File: src/rtl/ahb_pkg.sv
// ---------------------------------------------------------------------------
// ahb_pkg
// Shared AHB-Lite encodings for the data-phase return path.
//   HTRANS_*    : master transfer type encodings
//   HRESP_*     : slave response encodings
//   ds_state_t  : default-slave response sequencer states
//   htrans_active() : true for the transfer types that need a real response
// ---------------------------------------------------------------------------
package ahb_pkg;

  localparam logic [1:0] HTRANS_IDLE   = 2'b00;
  localparam logic [1:0] HTRANS_BUSY   = 2'b01;
  localparam logic [1:0] HTRANS_NONSEQ = 2'b10;
  localparam logic [1:0] HTRANS_SEQ    = 2'b11;

  localparam logic HRESP_OKAY  = 1'b0;
  localparam logic HRESP_ERROR = 1'b1;

  typedef enum logic [1:0] {
    DS_IDLE = 2'd0,
    DS_ERR1 = 2'd1,
    DS_ERR2 = 2'd2
  } ds_state_t;

  // IDLE and BUSY get a zero-wait OKAY from every slave; only NONSEQ/SEQ
  // carry data and therefore need the full response.
  function automatic logic htrans_active(input logic [1:0] htrans);
    return (htrans == HTRANS_NONSEQ) || (htrans == HTRANS_SEQ);
  endfunction

endpackage

File: src/rtl/ahb_default_slave.sv
// ---------------------------------------------------------------------------
// ahb_default_slave
// Answers accesses that matched no slave (or matched several) with the
// two-cycle AHB ERROR response: one wait cycle with ERROR, then a ready
// cycle with ERROR.
// Ports:
//   HCLK, HRESETn : clock, asynchronous active-low reset
//   HSEL          : address-phase select of the default slave
//   HTRANS        : master transfer type
//   HREADY        : bus-level ready (transfer is sampled when high)
//   HREADYOUT     : this slave's ready
//   HRESP         : this slave's response
// ---------------------------------------------------------------------------
module ahb_default_slave
  import ahb_pkg::*;
(
  input  logic       HCLK,
  input  logic       HRESETn,
  input  logic       HSEL,
  input  logic [1:0] HTRANS,
  input  logic       HREADY,
  output logic       HREADYOUT,
  output logic       HRESP
);

  ds_state_t state_reg;
  ds_state_t state_next;
  logic      accept;

  // A transfer is only taken on a cycle where the bus is ready; IDLE/BUSY
  // addressed here never start the error sequence.
  assign accept = HREADY & HSEL & htrans_active(HTRANS);

  always_ff @(posedge HCLK or negedge HRESETn) begin
    if (!HRESETn) begin
      state_reg <= DS_IDLE;
    end else begin
      state_reg <= state_next;
    end
  end

  always_comb begin
    state_next = state_reg;
    HREADYOUT  = 1'b1;
    HRESP      = HRESP_OKAY;
    case (state_reg)
      DS_IDLE: begin
        if (accept) begin
          state_next = DS_ERR1;
        end
      end
      DS_ERR1: begin
        // Wait cycle: the master sees ERROR early and may cancel the next
        // transfer, but the second cycle is always completed.
        HREADYOUT  = 1'b0;
        HRESP      = HRESP_ERROR;
        state_next = DS_ERR2;
      end
      DS_ERR2: begin
        HRESP = HRESP_ERROR;
        // HREADY is high here, so the next address phase is sampled now;
        // a back-to-back error transfer skips the OKAY cycle.
        state_next = accept ? DS_ERR1 : DS_IDLE;
      end
      default: begin
        state_next = DS_IDLE;
      end
    endcase
  end

endmodule

File: src/rtl/ahb_resp_mux.sv
// ---------------------------------------------------------------------------
// ahb_resp_mux
// Data-phase return path of the AHB interconnect. Registers the decoder's
// address-phase selects into the data phase and muxes the selected slave's
// HRDATA/HREADYOUT/HRESP back to the master. Unmapped or multiply-decoded
// accesses are routed to an embedded default slave that returns ERROR.
// Ports:
//   HCLK, HRESETn : clock, asynchronous active-low reset
//   HSELx         : address-phase one-hot slave selects (NSLV)
//   HSEL_DEF      : address-phase "no slave matched"
//   HTRANS        : master transfer type
//   HRDATA_S      : slave read data, slave s at [s*DW +: DW]
//   HREADYOUT_S   : per-slave ready
//   HRESP_S       : per-slave response
//   HRDATA        : muxed read data
//   HREADY        : muxed ready (also broadcast to the slaves)
//   HRESP         : muxed response
// ---------------------------------------------------------------------------
module ahb_resp_mux
  import ahb_pkg::*;
#(
  parameter int NSLV = 4,
  parameter int DW   = 32
) (
  input  logic                HCLK,
  input  logic                HRESETn,
  input  logic [NSLV-1:0]     HSELx,
  input  logic                HSEL_DEF,
  input  logic [1:0]          HTRANS,
  input  logic [NSLV*DW-1:0]  HRDATA_S,
  input  logic [NSLV-1:0]     HREADYOUT_S,
  input  logic [NSLV-1:0]     HRESP_S,
  output logic [DW-1:0]       HRDATA,
  output logic                HREADY,
  output logic                HRESP
);

  // dsel_reg[NSLV] is the default slave, bits [NSLV-1:0] the real slaves.
  logic [NSLV:0]   dsel_reg;
  logic [NSLV:0]   dsel_next;
  logic            multi;
  logic            def_sel;
  logic            def_readyout;
  logic            def_resp;

  logic [DW-1:0]   data_term [NSLV];
  logic [NSLV-1:0] ready_term;
  logic [NSLV-1:0] resp_term;
  logic [DW-1:0]   rdata_or;

  // Clearing the lowest set bit leaves something only if two or more bits
  // were set.
  assign multi   = |(HSELx & (HSELx - NSLV'(1)));
  assign def_sel = HSEL_DEF | multi;

  // Wait states extend the data phase, so selects are only captured on a
  // ready cycle.
  assign dsel_next = HREADY ? {def_sel, HSELx & {NSLV{~multi}}} : dsel_reg;

  always_ff @(posedge HCLK or negedge HRESETn) begin
    if (!HRESETn) begin
      dsel_reg <= '0;
    end else begin
      dsel_reg <= dsel_next;
    end
  end

  ahb_default_slave u_default_slave (
    .HCLK      (HCLK),
    .HRESETn   (HRESETn),
    .HSEL      (def_sel),
    .HTRANS    (HTRANS),
    .HREADY    (HREADY),
    .HREADYOUT (def_readyout),
    .HRESP     (def_resp)
  );

  // AND-OR mux: dsel_reg is one-hot or zero, so each slave is gated by its
  // own select bit and the terms are simply OR-ed together.
  for (genvar gi = 0; gi < NSLV; gi++) begin : g_slave_term
    assign data_term[gi]  = {DW{dsel_reg[gi]}} & HRDATA_S[gi*DW +: DW];
    assign ready_term[gi] = dsel_reg[gi] & HREADYOUT_S[gi];
    assign resp_term[gi]  = dsel_reg[gi] & HRESP_S[gi];
  end

  always_comb begin
    rdata_or = '0;
    for (int i = 0; i < NSLV; i++) begin
      rdata_or = rdata_or | data_term[i];
    end
  end

  // No selected slave means no data phase in progress: ready, OKAY, zero.
  // The default slave never drives read data.
  assign HRDATA = rdata_or;
  assign HREADY = ~(|dsel_reg) | (|ready_term) | (dsel_reg[NSLV] & def_readyout);
  assign HRESP  = (|resp_term) | (dsel_reg[NSLV] & def_resp);

  // An active transfer that decodes to nothing at all is a decoder bug; the
  // bus still completes it as a zero-wait OKAY.
  a_decoder_fault : assert property (
    @(posedge HCLK) disable iff (!HRESETn)
      !(HREADY && htrans_active(HTRANS) && (HSELx == '0) && !HSEL_DEF)
  );

  a_dsel_onehot0 : assert property (
    @(posedge HCLK) disable iff (!HRESETn) $onehot0(dsel_reg)
  );

  a_dsel_hold : assert property (
    @(posedge HCLK) disable iff (!HRESETn) !HREADY |=> $stable(dsel_reg)
  );

endmodule
File: config.mk
export PLATFORM = ihp-sg13g2
export DESIGN_NAME = ahb_resp_mux
export DESIGN_NICKNAME = d
export VERILOG_FILES = /design/src/rtl/ahb_pkg.sv /design/src/rtl/ahb_default_slave.sv /design/src/rtl/ahb_resp_mux.sv
export SDC_FILE = /design/constraint.sdc
export NUM_CORES = 1
export LEC_CHECK = 0
export BUFFER_PORTS_ARGS = -buffer_cell sg13g2_buf_2
export CORE_ASPECT_RATIO = 1.4
export CORE_MARGIN = 24
export CORE_UTILIZATION = 29
export CTS_BUF_LIST = sg13g2_buf_8 sg13g2_buf_16
export CTS_CLUSTER_SIZE = 7
export DETAILED_ROUTE_END_ITERATION = 8
export PLACE_DENSITY_LB_ADDON = 0.25
export SYNTH_ARGS = -nofsm -noshare
export SYNTH_HDL_FRONTEND = slang
export SYNTH_HIERARCHICAL = 1
export SYNTH_SLANG_ARGS = --single-unit
export TNS_END_PERCENT = 10
File: constraint.sdc
create_clock -name HCLK -period 1 [get_ports HCLK]
set_clock_uncertainty 0.05 [all_clocks]
set_input_delay 0.15 -clock HCLK [delete_from_list [all_inputs] [get_ports HCLK]]
set_output_delay 0.15 -clock HCLK [all_outputs]
set_load 0.05 [all_outputs]
File: ihp-sg13g2_excerpts/config.mk
# Excerpt of ihp-sg13g2/config.mk
# The design's config.mk overrides what is set with ?=.
export DONT_USE_CELLS += \
sg13g2_lgcp_1 \
sg13g2_sighold \
sg13g2_slgcp_1 \
sg13g2_dfrbp_2
export CORE_MARGIN ?= 17.5
export PLACE_DENSITY ?= 0.65
export MIN_ROUTING_LAYER    ?= Metal2
export MAX_ROUTING_LAYER    ?= Metal5
File: ihp-sg13g2_excerpts/tech.lef
# Excerpt of ihp-sg13g2/lef/sg13g2_tech.lef
LAYER Metal1
  TYPE ROUTING ;
  DIRECTION HORIZONTAL ;
  PITCH 0.42 ;
  WIDTH 0.16 ;
END Metal1
LAYER Metal2
  TYPE ROUTING ;
  DIRECTION VERTICAL ;
  PITCH 0.48 ;
  WIDTH 0.20 ;
END Metal2
LAYER Metal3
  TYPE ROUTING ;
  DIRECTION HORIZONTAL ;
  PITCH 0.42 ;
  WIDTH 0.20 ;
END Metal3
LAYER Metal4
  TYPE ROUTING ;
  DIRECTION VERTICAL ;
  PITCH 0.48 ;
  WIDTH 0.20 ;
END Metal4
LAYER Metal5
  TYPE ROUTING ;
  DIRECTION HORIZONTAL ;
  PITCH 0.42 ;
  WIDTH 0.20 ;
END Metal5
# Excerpt of ihp-sg13g2/lef/sg13g2_stdcell.lef
SITE CoreSite
  CLASS CORE ;
  SIZE 0.48 BY 3.78 ;
END CoreSite
File: ihp-sg13g2_excerpts/setRC.tcl
# Excerpt of ihp-sg13g2/setRC.tcl
# kohm/um and pF/um, for estimates until the routed wires are extracted.
set_layer_rc -layer Metal2 -resistance 2.53519E-03 -capacitance 1.69121E-04
set_layer_rc -layer Metal3 -resistance 1.54329E-03 -capacitance 1.82832E-04
set_layer_rc -layer Metal4 -resistance 6.31424E-04 -capacitance 1.66454E-04
set_layer_rc -layer Metal5 -resistance 6.84051E-04 -capacitance 8.57431E-05
set_wire_rc -signal -resistance 2.07259E-03 -capacitance 1.73072E-04
set_wire_rc -clock -resistance 2.48603E-03 -capacitance 1.44812E-04
File: ihp-sg13g2_excerpts/cells.lib
/* An excerpt, not the whole library; the values are those that the flow read. Cells: for some kinds
   of gate, the type with the most instances after synthesis (run 1). It also covers part of the
   worst setup path after layout (run 1). Delay tables are given for some arcs of that path, cut to
   the rows and columns near its slews and loads. Of an arc's conditions, only those that set its
   delay on the path are kept. Other cells, attributes and tables are omitted. */
/* ihp-sg13g2/lib/sg13g2_stdcell_typ_1p20V_25C.lib */
library (sg13g2_stdcell_typ_1p20V_25C) {
  delay_model : table_lookup;
  capacitive_load_unit (1,pf);
  leakage_power_unit : "1pW";
  time_unit : "1ns";
  voltage_unit : "1V";
  nom_temperature : 25;
  nom_voltage : 1.2;
  operating_conditions (sg13g2_stdcell_typ_1p20V_25C) {
    process : 1;
    temperature : 25;
    voltage : 1.2;
  }
  lu_table_template (TIMING_DELAY_7x7ds1) {
    variable_1 : input_net_transition;
    variable_2 : total_output_net_capacitance;
  }
  cell (sg13g2_a21oi_2) {
    area : 14.5152;
    pin (Y) {
      direction : "output";
      function : "!((A1*A2)+B1)";
      timing () {
        related_pin : "B1";
        timing_sense : negative_unate;
        timing_type : combinational;
        when : "(A1 * !A2)";
        cell_rise (TIMING_DELAY_7x7ds1) {
          index_1 ("0.0186, 0.0966");
          index_2 ("0.001, 0.0468");
          values ( \
            "0.0401992, 0.177198", \
            "0.0660543, 0.212434" \
          );
        }
      }
    }
    pin (A1) {
      direction : "input";
      capacitance : 0.00581304;
      rise_capacitance : 0.00575811;
      fall_capacitance : 0.00586796;
    }
    pin (A2) {
      direction : "input";
      capacitance : 0.00608028;
      rise_capacitance : 0.00617136;
      fall_capacitance : 0.0059892;
    }
    pin (B1) {
      direction : "input";
      capacitance : 0.00564011;
      rise_capacitance : 0.00578165;
      fall_capacitance : 0.00549856;
    }
  }
  cell (sg13g2_a22oi_1) {
    area : 10.8486;
    cell_leakage_power : 138.865;
    pin (Y) {
      direction : "output";
      function : "!((A1*A2)+(B1*B2))";
    }
    pin (A1) {
      direction : "input";
      capacitance : 0.00310361;
      rise_capacitance : 0.00308057;
      fall_capacitance : 0.00312665;
    }
    pin (A2) {
      direction : "input";
      capacitance : 0.00309569;
      rise_capacitance : 0.00314706;
      fall_capacitance : 0.00304433;
    }
    pin (B1) {
      direction : "input";
      capacitance : 0.00303787;
      rise_capacitance : 0.00317505;
      fall_capacitance : 0.0029007;
    }
    pin (B2) {
      direction : "input";
      capacitance : 0.00301539;
      rise_capacitance : 0.00307879;
      fall_capacitance : 0.002952;
    }
  }
  cell (sg13g2_buf_1) {
    area : 7.2576;
    cell_leakage_power : 110.317;
    pin (X) {
      direction : "output";
      function : "A";
    }
    pin (A) {
      direction : "input";
      capacitance : 0.00226339;
      rise_capacitance : 0.00229273;
      fall_capacitance : 0.00223405;
    }
  }
  cell (sg13g2_buf_16) {
    area : 45.36;
    pin (X) {
      direction : "output";
      function : "A";
      timing () {
        related_pin : "A";
        timing_sense : positive_unate;
        timing_type : combinational;
        cell_fall (TIMING_DELAY_7x7ds1) {
          index_1 ("0.0186, 0.0966");
          index_2 ("0.001, 0.3744, 0.624");
          values ( \
            "0.0631229, 0.12956, 0.165312", \
            "0.100157, 0.167888, 0.203552" \
          );
        }
      }
    }
    pin (A) {
      direction : "input";
      capacitance : 0.0170499;
      rise_capacitance : 0.0173358;
      fall_capacitance : 0.016764;
    }
  }
  cell (sg13g2_buf_8) {
    area : 23.5872;
    pin (X) {
      direction : "output";
      function : "A";
      timing () {
        related_pin : "A";
        timing_sense : positive_unate;
        timing_type : combinational;
        cell_rise (TIMING_DELAY_7x7ds1) {
          index_1 ("0.0186, 0.0966");
          index_2 ("0.001, 0.1872, 0.312");
          values ( \
            "0.0558704, 0.128711, 0.172578", \
            "0.0936785, 0.167695, 0.211413" \
          );
        }
      }
    }
    pin (A) {
      direction : "input";
      capacitance : 0.00856578;
      rise_capacitance : 0.00870885;
      fall_capacitance : 0.00842272;
    }
  }
  cell (sg13g2_dfrbpq_1) {
    area : 48.9888;
    cell_leakage_power : 510.516;
    pin (Q) {
      direction : "output";
      function : "IQ";
      timing () {
        related_pin : "CLK";
        timing_sense : non_unate;
        timing_type : rising_edge;
        cell_fall (TIMING_DELAY_7x7ds1) {
          index_1 ("0.0186, 0.0966");
          index_2 ("0.001, 0.0234");
          values ( \
            "0.154285, 0.209118", \
            "0.191894, 0.246853" \
          );
        }
      }
    }
    pin (CLK) {
      direction : "input";
      capacitance : 0.00276968;
      rise_capacitance : 0.00296935;
      fall_capacitance : 0.00253673;
    }
    pin (D) {
      direction : "input";
      capacitance : 0.00141962;
      rise_capacitance : 0.00140953;
      fall_capacitance : 0.00142972;
    }
    pin (RESET_B) {
      direction : "input";
      capacitance : 0.00508666;
      rise_capacitance : 0.00509659;
      fall_capacitance : 0.00507838;
    }
    ff (IQ,IQN) {
      clear : "RESET_B'";
      clocked_on : "CLK";
      next_state : "D";
    }
  }
  cell (sg13g2_inv_8) {
    area : 18.144;
    pin (Y) {
      direction : "output";
      function : "!(A)";
      timing () {
        related_pin : "A";
        timing_sense : negative_unate;
        timing_type : combinational;
        cell_fall (TIMING_DELAY_7x7ds1) {
          index_1 ("0.0186, 0.0966");
          index_2 ("0.001, 0.1872");
          values ( \
            "0.0159371, 0.0723144", \
            "0.0310848, 0.117886" \
          );
        }
      }
    }
    pin (A) {
      direction : "input";
      capacitance : 0.0224507;
      rise_capacitance : 0.0228521;
      fall_capacitance : 0.0220493;
    }
  }
  cell (sg13g2_mux2_1) {
    area : 18.144;
    cell_leakage_power : 246.339;
    pin (X) {
      direction : "output";
      function : "(!S*A0)+(S*A1)";
    }
    pin (A0) {
      direction : "input";
      capacitance : 0.00278055;
      rise_capacitance : 0.00282301;
      fall_capacitance : 0.00273808;
    }
    pin (A1) {
      direction : "input";
      capacitance : 0.00288461;
      rise_capacitance : 0.0029269;
      fall_capacitance : 0.00284232;
    }
    pin (S) {
      direction : "input";
      capacitance : 0.00505031;
      rise_capacitance : 0.00509659;
      fall_capacitance : 0.00500403;
    }
  }
  cell (sg13g2_nand2_1) {
    area : 7.2576;
    cell_leakage_power : 81.2456;
    pin (Y) {
      direction : "output";
      function : "!(A*B)";
    }
    pin (A) {
      direction : "input";
      capacitance : 0.00288593;
      rise_capacitance : 0.00292764;
      fall_capacitance : 0.00284422;
    }
    pin (B) {
      direction : "input";
      capacitance : 0.00297812;
      rise_capacitance : 0.00309603;
      fall_capacitance : 0.0028602;
    }
  }
  cell (sg13g2_nand2b_1) {
    area : 9.072;
    pin (Y) {
      direction : "output";
      function : "!(!A_N*B)";
      timing () {
        related_pin : "A_N";
        timing_sense : positive_unate;
        timing_type : combinational;
        cell_fall (TIMING_DELAY_7x7ds1) {
          index_1 ("0.0186, 0.0966, 0.174");
          index_2 ("0.001, 0.0234");
          values ( \
            "0.0626503, 0.158686", \
            "0.0948581, 0.191487", \
            "0.11484, 0.211766" \
          );
        }
      }
    }
    pin (A_N) {
      direction : "input";
      capacitance : 0.00224218;
      rise_capacitance : 0.0022721;
      fall_capacitance : 0.00221226;
    }
    pin (B) {
      direction : "input";
      capacitance : 0.00302537;
      rise_capacitance : 0.00314371;
      fall_capacitance : 0.00290704;
    }
  }
  cell (sg13g2_nand3_1) {
    area : 9.072;
    pin (Y) {
      direction : "output";
      function : "!(A*B*C)";
      timing () {
        related_pin : "A";
        timing_sense : negative_unate;
        timing_type : combinational;
        cell_fall (TIMING_DELAY_7x7ds1) {
          index_1 ("0.0186, 0.0966");
          index_2 ("0.001, 0.0234");
          values ( \
            "0.0439296, 0.180243", \
            "0.0694206, 0.217081" \
          );
        }
      }
    }
    pin (A) {
      direction : "input";
      capacitance : 0.00287977;
      rise_capacitance : 0.00291574;
      fall_capacitance : 0.0028438;
    }
    pin (B) {
      direction : "input";
      capacitance : 0.00300949;
      rise_capacitance : 0.00311491;
      fall_capacitance : 0.00290407;
    }
    pin (C) {
      direction : "input";
      capacitance : 0.00297917;
      rise_capacitance : 0.00310025;
      fall_capacitance : 0.00285809;
    }
  }
}
Use of the excerpt's cells after synthesis (run 1) --
Cells by type:
- a22oi_1 | count 68, area of all instances 737.7 µm²
- nand2_1 | count 34, area of all instances 246.8 µm²
- buf_1 | count 12, area of all instances 87.1 µm²
- dfrbpq_1 | count 7, area of all instances 342.9 µm²
- mux2_1 | count 5, area of all instances 90.7 µm²
- buf_8 | count 3, area of all instances 70.8 µm²
- nand3_1 | count 2, area of all instances 18.1 µm²
- a21oi_2 | count 1, area of all instances 14.5 µm²
- nand2b_1 | count 1, area of all instances 9.1 µm²
- types not in the excerpt (11) | count 18, area of all instances 170.6 µm²
- all cells | count 151, area of all instances 1788.2 µm²

Slew, load and delay along the final worst setup path (run 1) --
Extracted parasitics: loads include the wires, and delays are computed at the effective capacitance, not at the whole load.
Start of the path: path type reg2out, launch clock arrival 0.1207 ns
Arcs:
- dfrbpq_1 | arc CLK to Q, edges rise to fall, wire delay to the input 0.0000 ns, input slew 0.0213 ns, fanout 2, output load 0.0054 pF, arc delay 0.1663 ns, arrival at the output 0.2870 ns
- nand2b_1 | arc A_N to Y, edges fall to fall, wire delay to the input 0.0000 ns, input slew 0.0261 ns, fanout 2, output load 0.0071 pF, arc delay 0.0919 ns, arrival at the output 0.3789 ns
- a22oi_1 | arc A1 to Y, edges fall to rise, wire delay to the input 0.0000 ns, input slew 0.0548 ns, fanout 1, output load 0.0043 pF, arc delay 0.0867 ns, arrival at the output 0.4657 ns
- nand3_1 | arc A to Y, edges rise to fall, wire delay to the input 0.0000 ns, input slew 0.0748 ns, fanout 1, output load 0.0063 pF, arc delay 0.0964 ns, arrival at the output 0.5621 ns
- a21oi_2 | arc B1 to Y, edges fall to rise, wire delay to the input 0.0001 ns, input slew 0.0812 ns, fanout 1, output load 0.0111 pF, arc delay 0.0927 ns, arrival at the output 0.6549 ns
- buf_8 | arc A to X, edges rise to rise, wire delay to the input 0.0002 ns, input slew 0.0779 ns, fanout 2, output load 0.0340 pF, arc delay 0.0976 ns, arrival at the output 0.7526 ns
- inv_8 | arc A to Y, edges rise to fall, wire delay to the input 0.0004 ns, input slew 0.0319 ns, fanout 2, output load 0.0232 pF, arc delay 0.0257 ns, arrival at the output 0.7787 ns
- buf_16 | arc A to X, edges fall to fall, wire delay to the input 0.0004 ns, input slew 0.0169 ns, fanout 1, output load 0.0548 pF, arc delay 0.0715 ns, arrival at the output 0.8506 ns
At the end point: arrival 0.8518 ns, data required time 0.8000 ns, slack -0.0518 ns

==> results by stage, run 1 <==
Outcome:
- The run finished, with violations left.
- The checks that failed: setup timing.

Global route:
- The first global-routing pass estimated 14800 µm of wire.
- The initial antenna violation count is 0.
- The total routing usage reported by global routing is 8.77%.
- The total overflow left after global routing is 0.
- Entering global routing, the biggest net connects 9 pins.
- The via count of the first global-routing pass is 1854.

Routing:
- The number of vias after detailed routing is 1926.
- The first-pass iteration count of the detailed router is 4.
- The average wire per cell in the routed design is 32.5 µm.
- The remaining number of nets flagged by the antenna check after routing is 0.
- The routed via count divided by cell count is 5.60.
- In this run, the number of DRC markers left after iteration 0 of detailed routing was 186.
- In the routed design, unresolved DRC markers number 0.
- The final layout contains routed wiring with a total length of 11200 µm.

Clock tree:
- The clock network latency to the later pin of the worst-skew pair is 120 ps.
- TritonCTS created 3 clock buffers.
- In this run the number of H-tree levels came out at 1.
- The clock tree root driver cell is buf_8.
- The clock passes through at most 2 buffers.
- The number of buffers inserted by hold repair at cts is 0.
- The number of sinks on the clock net is 7.
- TritonCTS built the clock tree.
- The register clock-pin slew on the reported worst setup and hold paths is 20 ps.

STA:
- The final number of hold-violating endpoints is 0.
- The headroom to the max-slew limit is 94.7%.
- The final critical-path setup slack is -51.8 ps.
- The maximum frequency from static timing analysis is 951 MHz.
- The number of pins exceeding their max-slew limit in the final report is 0.
- The slew at the pin closest to its max-slew limit is 133 ps.
- The number of max-fanout violations in the final report is 0.
- The number of failing setup endpoints in the final timing report is 18.
- For the finished layout, the period the worst path requires is 1050 ps.
- The final critical-path share of the clock period is 105%.
- Setup repair after global routing could not meet its margin everywhere.
- Setup total negative slack on the finished layout was measured at -233 ps.

Power and ir drop:
- The power after layout is 2.67 mW.
- The internal portion of total power is 1.54 mW.
- The peak ir drop on the vdd network is 11800 µV.
- The portion of total power attributed to sequential cells is 17.8%.
- Net switching is 42.5% of the power.
- Power spread over the standard cell area amounts to 669 nW/µm².
- The clock network fraction of total power is 11.3%.
- Combinational logic is responsible for 70.9% of the overall power.
- The leakage component of the power is 150 nW.
- Summed over all nets, the switching power comes to 1.14 mW.

Setup path:
- For the worst setup path, the data required time is 800 ps.
- The master of the slowest instance on the critical path is dfrbpq_1.
- Of all nets on the critical path, the largest fanout is 2.
- STA classifies the critical path startpoint as a flop.
- The worst setup path is captured at an output pin.
- Among cell families on the critical path, the largest total delay comes from buffers and inverters.
- The number of buffers and inverters on the critical path is 3.
- On the worst path, the slowest cell contributes a delay of 170 ps.
- Walking the worst path, the cells encountered are nand2b_1, a22oi_1, nand3_1, a21oi_2, buf_8, inv_8, buf_16.
- The type of the worst setup path is reg -> out.
- The arrival time at the worst endpoint is 850 ps.

Cells and area:
- The final net count is 490.
- The fraction of final layout cells sized beyond drive strength 1 is 61.0%.
- The area taken by multi-input logic gates is 1260 µm².
- The number of antenna cells inserted is 0.
- The register with the most flip-flops in the layout has 5 of them.
- Relative to the synthesized area, the layout overhead comes to 123%.
- Fill cells in the final layout number 321.
- The sequential cell area in the final layout is 350 µm².
- The number of standard cells in the layout, taps in and fillers out is 344.

Floorplanning:
- The floorplan step defined a die boundary enclosing 16100 µm².
- The count of pins on the block boundary is 179.
- The height of the chip is 141 µm.
- The width of the chip is 114 µm.
- The initial core utilization is 31.1%.
- The standard cell core area is 5760 µm².
- The flow inserted 0 tap cells.
- The number of core rows is 23.

Yosys:
- Yosys instantiated no cell more often than a22oi_1.
- The summed instance area of the synthesized netlist is 1790 µm².
- The number of nets handed over by synthesis was 296.
- Counting flops and latches in the post-synthesis netlist gives 7.
- The synthesized design devotes to its leading area cell type 41.3% of total area.
- The number of different library cells used by synthesis comes to 20.
- The Yosys step of the flow raised 4 warnings.
- The proportion of synthesized chip area in sequential cells is 19.2%.
- In the post-synthesis netlist, the biggest area contributors are a22oi_1 41%, dfrbpq_1 19%, nand2_1 14%.
- The stat command in Yosys gives a chip area of 1790 µm².
- Counting instances in the post-synthesis netlist gives the leading cell types as 68 x a22oi_1, 34 x nand2_1, 12 x buf_1.
- Averaged over all synthesized cells, the footprint is 11.9 µm².
- The instance count of the mapped netlist is 151.
- The dominant register cell in the synthesized netlist is dfrbpq_1.
- Summed over all instances, the cell type with the most area after synthesis is a22oi_1.

Placed design:
- The congestion estimate from routability-driven global placement came to 0.635.
- The number of placed cells counting well taps is 337.
- After legalization and detailed placement, the total HPWL measured 9590 µm.
- During placement, the flow inserted port buffers numbering 177.
- The setup slack after placement is -10.8 ps.

Worst hold path:
- The class of the tightest hold or removal check is in -> reg.

Job:
- Max-cap violations in this run came to 0.
[layout by cell type (no fill, tap or decap)]
| cell | instances |
|---|---|
| xor2_1 | 1 |
| buf_1 | 7 |
| dfrbpq_1 | 3 |
| mux2_1 | 5 |
| and4_1 | 1 |
| o21ai_1 | 1 |
| and2_1 | 4 |
| a22oi_1 | 68 |
| or2_1 | 1 |
| nand3_1 | 2 |
| a21oi_1 | 2 |
| inv_8 | 1 |
| buf_16 | 1 |
| nor2b_1 | 1 |
| nand2b_1 | 1 |
| buf_4 | 37 |
| buf_2 | 147 |
| inv_1 | 4 |
| nor4_2 | 1 |
| buf_8 | 16 |
| nand2_2 | 1 |
| dfrbpq_2 | 4 |
| nand2_1 | 33 |
| a21oi_2 | 1 |
| inv_2 | 1 |
[area by class of cell]
class / count / area share (%)
repair buffers: 205 / 56.9
multi-input cells: 123 / 31.4
flip-flops and latches: 7 / 8.76
clock buffers: 3 / 1.77
inverters: 5 / 1.04
clock inverters: 1 / 0.136
[per-layer routing]
metal / part of all wire (%) / wire length [µm] / vias up / track usage [%]
Metal1: - / - / 981 / -
Metal2: 52 / 5840 / 865 / 22.5
Metal3: 44 / 4900 / 78 / 13.3
Metal4: 3.8 / 429 / 2 / 0.204
Metal5: 0.054 / 6 / - / 0
[power groups by stage]
stage               Sequential, mW  Clock [mW]  Combinational [mW]
global route                 0.482       0.315                1.99
finish                       0.476       0.303                1.90
global placement             0.468           0                1.55
floorplan                    0.459           0               0.964
detailed placement           0.469           0                1.57
CTS                          0.474       0.306                1.81
[through the flow]
stage	cell area [µm²]	util, %	hold WS [ps]
final	4000	69.4	141
after global routing	4000	69.4	144
after CTS	3910	67.8	140
after detailed placement	3520	61.2	268
after global placement	3520	61.2	266
after floorplan	1800	-	197
[final timing paths]
| kind | start | to | slack, ps | depth (start not counted) |
|---|---|---|---|---|
| setup reg to reg | u_default_slave/state_reg[1] | dsel_reg[4] | -20 | 7 |
| hold reg to reg | dsel_reg[4] | dsel_reg[4] | 310 | 1 |
| max in group asynchronous | HRESETn | dsel_reg[4] | 670 | 1 |
| setup / recovery | u_default_slave/state_reg[1] | HREADY | -50 | 7 |
| min in group asynchronous | HRESETn | dsel_reg[3] | 210 | 1 |
| hold / removal | HTRANS[1] | u_default_slave/state_reg[0] | 140 | 2 |
[repair_timing]
action                                  CTS  global route
setup buffers                             3             0
resized for setup                        46            15
pin swaps                                 3             1
endpoints found under the setup margin   34            39
[kinds of logic after synthesis]
logic type / Yosys count / synth area share (%)
AO/OA/AOI/OAI: 72 / 43.6
XOR/XNOR: 1 / 0.812
buffers and inverters: 21 / 11.0
flip-flops: 7 / 19.2
multiplexers: 5 / 5.07
AND/OR/NAND/NOR: 45 / 20.4
Note: power is estimated with default switching activity, not from simulation.
==> inputs of run 2 (changes only) <==
- CORE_ASPECT_RATIO: 1.4 -> unset
- CORE_UTILIZATION: 29 -> 34
- HOLD_SLACK_MARGIN: unset -> 0.1
- clock period: 1 -> 1.3 ns (I/O delays scaled with it)
==> run 2 against run 1 <==
The run now ends clean. Via count shrank 3.2%. Register-to-register slack improved by 210 ps. Sequential power fell by 23%. Cell area decreased by 12%. Clock power down 24%. Wire length decreased by 1.5%. Die area decreased by 9.9%. Combinational power is 39% lower. First-iteration DRC count is 41% lower. Core utilization up 2.0 points. Largest power group unchanged.
==> results by stage, run 2 (synthesized netlist as in run 1, its figures left out) <==
Outcome:
- The run finished with clean final reports.

Clock tree:
- The total clock buffers created by CTS is 3 (unchanged).
- The clock tree root driver cell is buf_8.
- The number of levels in the clock H-tree is 1 (unchanged).
- The clock network latency to the later pin of the worst-skew pair is 120 ps (about the same).
- The buffer depth of the longest clock path is 2 (unchanged).
- The register clock-pin slew on the reported worst setup and hold paths is 20 ps (about the same).
- The clock tree from TritonCTS is built.
- The number of sinks on the clock net is 7 (unchanged).

Cells and area:
- The flip-flop count of the largest register after layout was 5 (unchanged).
- Leaving out fill and tap cells, the most frequent cells in the layout are 187 x buf_2, 68 x a22oi_1, 34 x nand2_1.
- The number of standard cells in the layout, taps in and fillers out was 341 (-0.87%).
- The final cell area excluding filler cells is 3520 µm² (-12%).
- The fraction of final layout cells sized beyond drive strength 1 is 56.9% (-4.2 points).
- The area taken by multi-input logic gates was 1250 µm² (-0.29%).
- The sequential cell area in the final layout is 343 µm² (-2.1%).
- The final design utilization came to 71.4% (+2.0 points).
- The total of fill cells in the finished design was 272 (-15%).
- The final net count came to 487 (-0.61%).
- From synthesis to final layout, the design area changed by 96.7%.
- Leaving out fill and tap cells, the most frequent cell in the layout is buf_2.
- The number of antenna cells inserted was 0 (unchanged).

Setup path:
- The flop-to-flop setup slack is 190 ps (+210 ps).
- The data required time at the worst endpoint is 1050 ps (+250 ps).
- The kind of capture point of the worst setup path is an output pin.
- The type of the worst setup path is reg -> out.
- The master of the slowest instance on the critical path is dfrbpq_1.
- Grouping stages by cell kind, the critical path spends the most delay in buffers and inverters.
- Counting stages on the worst path, the most repeated cell is buf_2.
- The launching point of the worst reg2reg path is u_default_slave/state_reg[0].
- STA classifies the critical path startpoint as a flop.
- The buffers plus inverters on the worst setup path came to 3 (unchanged).
- The worst-case reg-to-reg path depth is 6 (-1).
- The longest individual stage delay on the worst path was 250 ps (+80 ps).
- The highest net fanout along the worst path is 7 (+5).
- The endpoint of the worst register-to-register path is dsel_reg[3].
- The critical path goes through buf_2, buf_1, a22oi_1, nand2_1, buf_2.
- The arrival time at the worst endpoint came to 960 ps (+110 ps).

Placed design:
- The routability congestion estimate was 0.668 (+5.1%).
- The setup slack after placement came to 137 ps (+148 ps).
- The placed standard-cell area was 3430 µm² (-2.6%).
- The HPWL after detailed placement is 10100 µm (+4.8%).
- The count of input and output buffers came to 177 (unchanged).
- The number of placed cells counting well taps is 336 (-0.30%).

Floorplanning:
- The height of the chip is 121 µm (-14%).
- The well tap count is 0 (unchanged).
- The count of pins on the block boundary is 179 (unchanged).
- The initial core utilization was 36.3% (+5.2 points).
- The die area came to 14500 µm² (-9.9%).
- The standard cell core area is 4930 µm² (-14%).
- The number of core rows is 18 (-22%).
- The width of the chip is 121 µm (+5.4%).

Power and ir drop:
- The portion of total power attributed to sequential cells is 21.0% (+3.2 points).
- The fraction of power spent switching nets is 47.2% (+4.7 points).
- The clock network fraction of total power came to 13.2% (+1.9 points).
- The total power divided by cell area is 497 nW/µm² (-26%).
- The peak ir drop on the vdd network came to 6660 µV (-43%).
- The power after layout is 1.75 mW (-35%).
- The leakage component of the power is 116 nW (-23%).
- The switching power total is 0.826 mW (-27%).
- The internal portion of total power was 0.924 mW (-40%).
- The share of total power in combinational logic is 65.8% (-5.1 points).

STA:
- The final sum of negative setup slack is 0 ps (+233 ps).
- The headroom to the max-slew limit is 93.0% (-1.7 points).
- The final critical-path setup slack is 92.4 ps (+144 ps).
- The final number of hold-violating endpoints is 0 (unchanged).
- The maximum frequency from static timing analysis is 828 MHz.
- The worst hold margin is 210 ps (+69.5 ps).
- The number of pins exceeding their max-slew limit in the final report is 0 (unchanged).
- The routed design could run at a clock period as short as 1210 ps.
- Setup repair after global routing left no endpoint under its margin.
- The slew at the pin closest to its max-slew limit is 175 ps (+42.0 ps).
- The number of failing setup endpoints in the final timing report is 0 (-18).
- In the finished design, the share of the clock period the worst path needs comes to 92.9%.
- The number of max-fanout violations in the final report is 0 (unchanged).

Routing:
- The routed via count divided by cell count was 5.47 (-2.4%).
- The first-pass iteration count of the detailed router is 4 (unchanged).
- The number of remaining DRC errors came to 0 (unchanged).
- The number of vias after detailed routing is 1864 (-3.2%).
- The number of DRC markers after the initial detailed-route iteration was 110 (-41%).
- The average wire per cell in the routed design is 32.3 µm (-0.66%).
- The total routed wirelength is 11000 µm (-1.5%).
- The remaining number of nets flagged by the antenna check after routing is 0 (unchanged).

Worst hold path:
- The class of the tightest hold or removal check is in -> reg.
- The end point of the most critical hold path is u_default_slave/state_reg[0].
- In this run the most critical hold path is launched from HTRANS[1].
- The instance count along the most critical hold path is 2 (unchanged).

Global route:
- The total routing usage reported by global routing was 9.99% (+1.2 points).
- The via count of the first global-routing pass was 1830 (-1.3%).
- The wire length of the first global-routing pass is 15000 µm (+1.2%).
- The initial antenna violation count is 0 (unchanged).
- The maximum number of pins on one net before global-route repair was 9 (unchanged).
- The sum of overflow across all layers after global routing is 0 (unchanged).

Job:
- The number of max-capacitance violations reported is 0 (unchanged).
run 2: changes by cell type in the layout (fill, tap and decap cells not counted), sizes merged:
cell	delta
buf	-3
run 2: layer usage:
layer / GRT usage (%) / share of wire, % / vias up / wire length, µm
Metal1: - / - / 974 / -
Metal3: 15.6 / 45 / 59 / 4990
Metal4: 0 / 4.7 / 0 / 514
Metal2: 25.6 / 50 / 831 / 5500
Metal5: 0 / 0 / - / 0
run 2: worst max-delay path by stage:
stage	start	end	slack (ps)	depth (start not counted)
after CTS	dsel_reg[2]	HRDATA[9]	50	5
after detailed placement	u_default_slave/state_reg[0]	HREADY	140	6
after global routing	dsel_reg[0]	HRDATA[22]	2	5
final	dsel_reg[0]	HRDATA[22]	90	5
after global placement	u_default_slave/state_reg[0]	HREADY	190	6
after floorplan	u_default_slave/state_reg[0]	u_default_slave/state_reg[0]	190	6
run 2: layout make-up:
| class | count | share of cell area (%) |
|---|---|---|
| inverters | 5 | 0.824 |
| multi-input cells | 123 | 35.5 |
| repair buffers | 202 | 51.7 |
| clock buffers | 3 | 2.01 |
| clock inverters | 1 | 0.155 |
| flip-flops and latches | 7 | 9.74 |
run 2: timing repair:
action / in CTS / in global routing
hold buffers: 0 / 0
cloned: 0 / 0
endpoints found under the setup margin: 1 / 10
resized for setup: 0 / 3
setup buffers: 1 / 0
run 2: power by group through the flow:
stage | clock network (mW) | logic [mW] | registers (mW)
after floorplan | 0 | 0.735 | 0.353
after global placement | 0 | 1.13 | 0.367
after detailed placement | 0 | 1.14 | 0.370
after CTS | 0.234 | 1.15 | 0.368
after global routing | 0.249 | 1.22 | 0.373
final | 0.231 | 1.15 | 0.367
==> inputs of run 3 (changes only) <==
- BUFFER_PORTS_ARGS: -buffer_cell sg13g2_buf_2 -> -buffer_cell sg13g2_buf_1
==> run 3 against run 2 <==
Clock power is essentially flat. Critical path depth is the same. Sequential share of layout area shrank 0.20 points. Cell area grew 2.7%. Critical endpoint is now HRDATA[20]. Largest power group unchanged.
==> results by stage, run 3 (synthesized netlist as in run 1, its figures left out) <==
STA:
- The number of max-fanout violations in the final report is 0 (unchanged).
- The number of failing setup endpoints in the final timing report came to 0 (unchanged).
- The final critical-path share of the clock period was 94.4% (+1.5 points).
- The maximum frequency from static timing analysis came to 815 MHz (-1.6%).
- The headroom to the max-slew limit is 90.5% (-2.5 points).
- The slew at the pin closest to its max-slew limit is 237 ps (+62.2 ps).
- The minimum clock period after layout is 1230 ps (+20.1 ps).
- The final sum of negative setup slack is 0 ps (unchanged).
- Setup repair after global routing left no endpoint under its margin.
- The number of pins exceeding their max-slew limit in the final report is 0 (unchanged).
- The final number of hold-violating endpoints is 0 (unchanged).

Setup path:
- The critical path is of the reg -> out type.
- The flop-to-flop setup slack is 220 ps (+30 ps).
- The data required time at the worst endpoint is 1050 ps (about the same).
- STA classifies the critical path startpoint as a flop.
- The kind of capture point of the worst setup path is an output pin.
- The arrival time at the worst endpoint is 980 ps (+20 ps).
- The highest net fanout along the worst path is 8 (+1).

Global route:
- The maximum number of pins on one net before global-route repair was 9 (unchanged).
- The total routing usage reported by global routing is 10.0% (+0.050 points).
- The via count of the first global-routing pass is 1927 (+5.3%).
- The initial antenna violation count was 0 (unchanged).
- The Metal2 track demand over resource in global routing is 25.6% (-0.066 points).
- The layer flagged by global routing as most heavily used is Metal2.
- The wire length of the first global-routing pass is 15300 µm (+2.0%).
- The routing usage on Metal3 came to 15.8% (+0.23 points).
- The sum of overflow across all layers after global routing is 0 (unchanged).
- The global-route Metal4 utilization is 0% (unchanged).

Routing:
- The sum of routed wire segments on Metal2 was 5390 µm (-2.0%).
- The first-pass iteration count of the detailed router is 4 (unchanged).
- The routed via count divided by cell count is 5.59 (+2.2%).
- The number of DRC markers after the initial detailed-route iteration is 134 (+22%).
- The number of remaining DRC errors is 0 (unchanged).
- The total routed wirelength is 10800 µm (-1.4%).
- The Metal4 routed wirelength is 422 µm (-18%).
- The average wire per cell in the routed design is 31.9 µm (-1.1%).
- The number of vias after detailed routing is 1899 (+1.9%).
- The remaining number of nets flagged by the antenna check after routing is 0 (unchanged).
- The detailed-routed wire length on Metal3 is 5030 µm (+0.94%).

Floorplanning:
- The initial core utilization was 36.3% (unchanged).
- The width of the chip is 121 µm (unchanged).
- The standard cell core area is 4930 µm² (unchanged).
- The well tap count was 0 (unchanged).
- The height of the chip was 121 µm (unchanged).
- The die area is 14500 µm² (unchanged).
- The number of core rows is 18 (unchanged).
- The count of pins on the block boundary is 179 (unchanged).

Cells and area:
- The fraction of final layout cells sized beyond drive strength 1 is 11.5% (-45 points).
- The final design utilization is 73.3% (+1.9 points).
- The leading cell type in the layout, fill and taps excluded is buf_1.
- In the layout the commonest cells are 169 x buf_1, 68 x a22oi_1, 34 x nand2_1.
- The flip-flop count of the largest register after layout was 5 (unchanged).
- The final cell area excluding filler cells came to 3620 µm² (+2.7%).
- The number of standard cells in the layout, taps in and fillers out was 340 (-0.29%).
- Compared with the post-synthesis result, the final layout area differs by 102%.
- The final net count is 486 (-0.21%).
- The number of antenna cells inserted was 0 (unchanged).

Placed design:
- The HPWL after detailed placement was 9840 µm (-2.1%).
- The count of input and output buffers is 177 (unchanged).
- The placed standard-cell area is 3520 µm² (+2.4%).
- The number of placed cells counting well taps was 334 (-0.60%).
- The routability congestion estimate came to 0.667 (-0.10%).

Clock tree:
- The total clock buffers created by CTS is 3 (unchanged).
- TritonCTS built the clock tree.
- The number of sinks on the clock net is 7 (unchanged).
- The buffer depth of the longest clock path was 2 (unchanged).
- The register clock-pin slew on the reported worst setup and hold paths is 20 ps (about the same).
- The clock network latency to the later pin of the worst-skew pair is 120 ps (about the same).
- The clock tree root driver cell is buf_8.
- The number of levels in the clock H-tree is 1 (unchanged).

Job:
- The number of max-capacitance violations reported is 0 (unchanged).

Power and ir drop:
- The total power divided by cell area came to 546 nW/µm² (+9.9%).
- The leakage component of the power was 117 nW (+1.2%).
- The peak ir drop on the vdd network is 5290 µV (-20%).

Worst hold path:
- In this run the worst hold path is classified as in -> reg.

Outcome:
- The flow ran to the end, and the final reports show no timing, DRC or antenna violations.
[run 3: changes by cell type in the layout (fill, tap and decap cells not counted), sizes merged]
cell / delta
buf: -1
[run 3: path summary, 6_finish.rpt]
kind	cells after the start	startpoint	to
setup / recovery	5	dsel_reg[1]	HRDATA[20]
hold / removal	2	HTRANS[1]	u_default_slave/state_reg[0]
setup reg to reg	6	u_default_slave/state_reg[0]	dsel_reg[1]
hold reg to reg	2	u_default_slave/state_reg[0]	u_default_slave/state_reg[1]
max in group asynchronous	1	HRESETn	u_default_slave/state_reg[1]
min in group asynchronous	1	HRESETn	dsel_reg[0]
[run 3: layout make-up]
| type | count | area, µm² |
|---|---|---|
| timing repair buffer | 201 | 1910 |
| clock inverter | 1 | 5.44 |
| clock buffer | 3 | 70.8 |
| sequential | 7 | 345 |
| inverter | 5 | 29.0 |
| multi-input combinational | 123 | 1250 |
| fill | 237 | 1320 |
[run 3: per-stage QoR]
step | hold WS, ps | setup slack (ps) | power, mW
floorplan | 242 | 185 | 1.09
global placement | 261 | 203 | 1.71
detailed placement | 272 | 175 | 1.73
CTS | 178 | 38.0 | 1.96
global route | 190 | 11.8 | 2.06
finish | 181 | 72.3 | 1.97
[run 3: timing repair]
item / 4_1_cts / 5_1_grt
resized for setup: 0 / 3
setup endpoints to repair: 0 / 12
hold buffers: 0 / 0
setup buffers: 0 / 2
[run 3: where the power goes]
part	total [mW]	switching, mW	internal (mW)
Combinational	1.38	0.782	0.596
Clock	0.230	0.0583	0.171
Sequential	0.366	0.0269	0.339
Total	1.97	0.867	1.11
[run 3: routing by layer]
layer / up-vias / part of all wire, %
Metal1: 970 / -
Metal2: 865 / 50
Metal3: 64 / 46
Metal4: 0 / 3.9
Metal5: - / 0
[run 3: critical path, cell delays in order (launching register included)]
cell and delay, ps:
dfrbpq_1 230, buf_8 110, buf_1 160, a22oi_1 90, nand2_1 60, buf_1 210
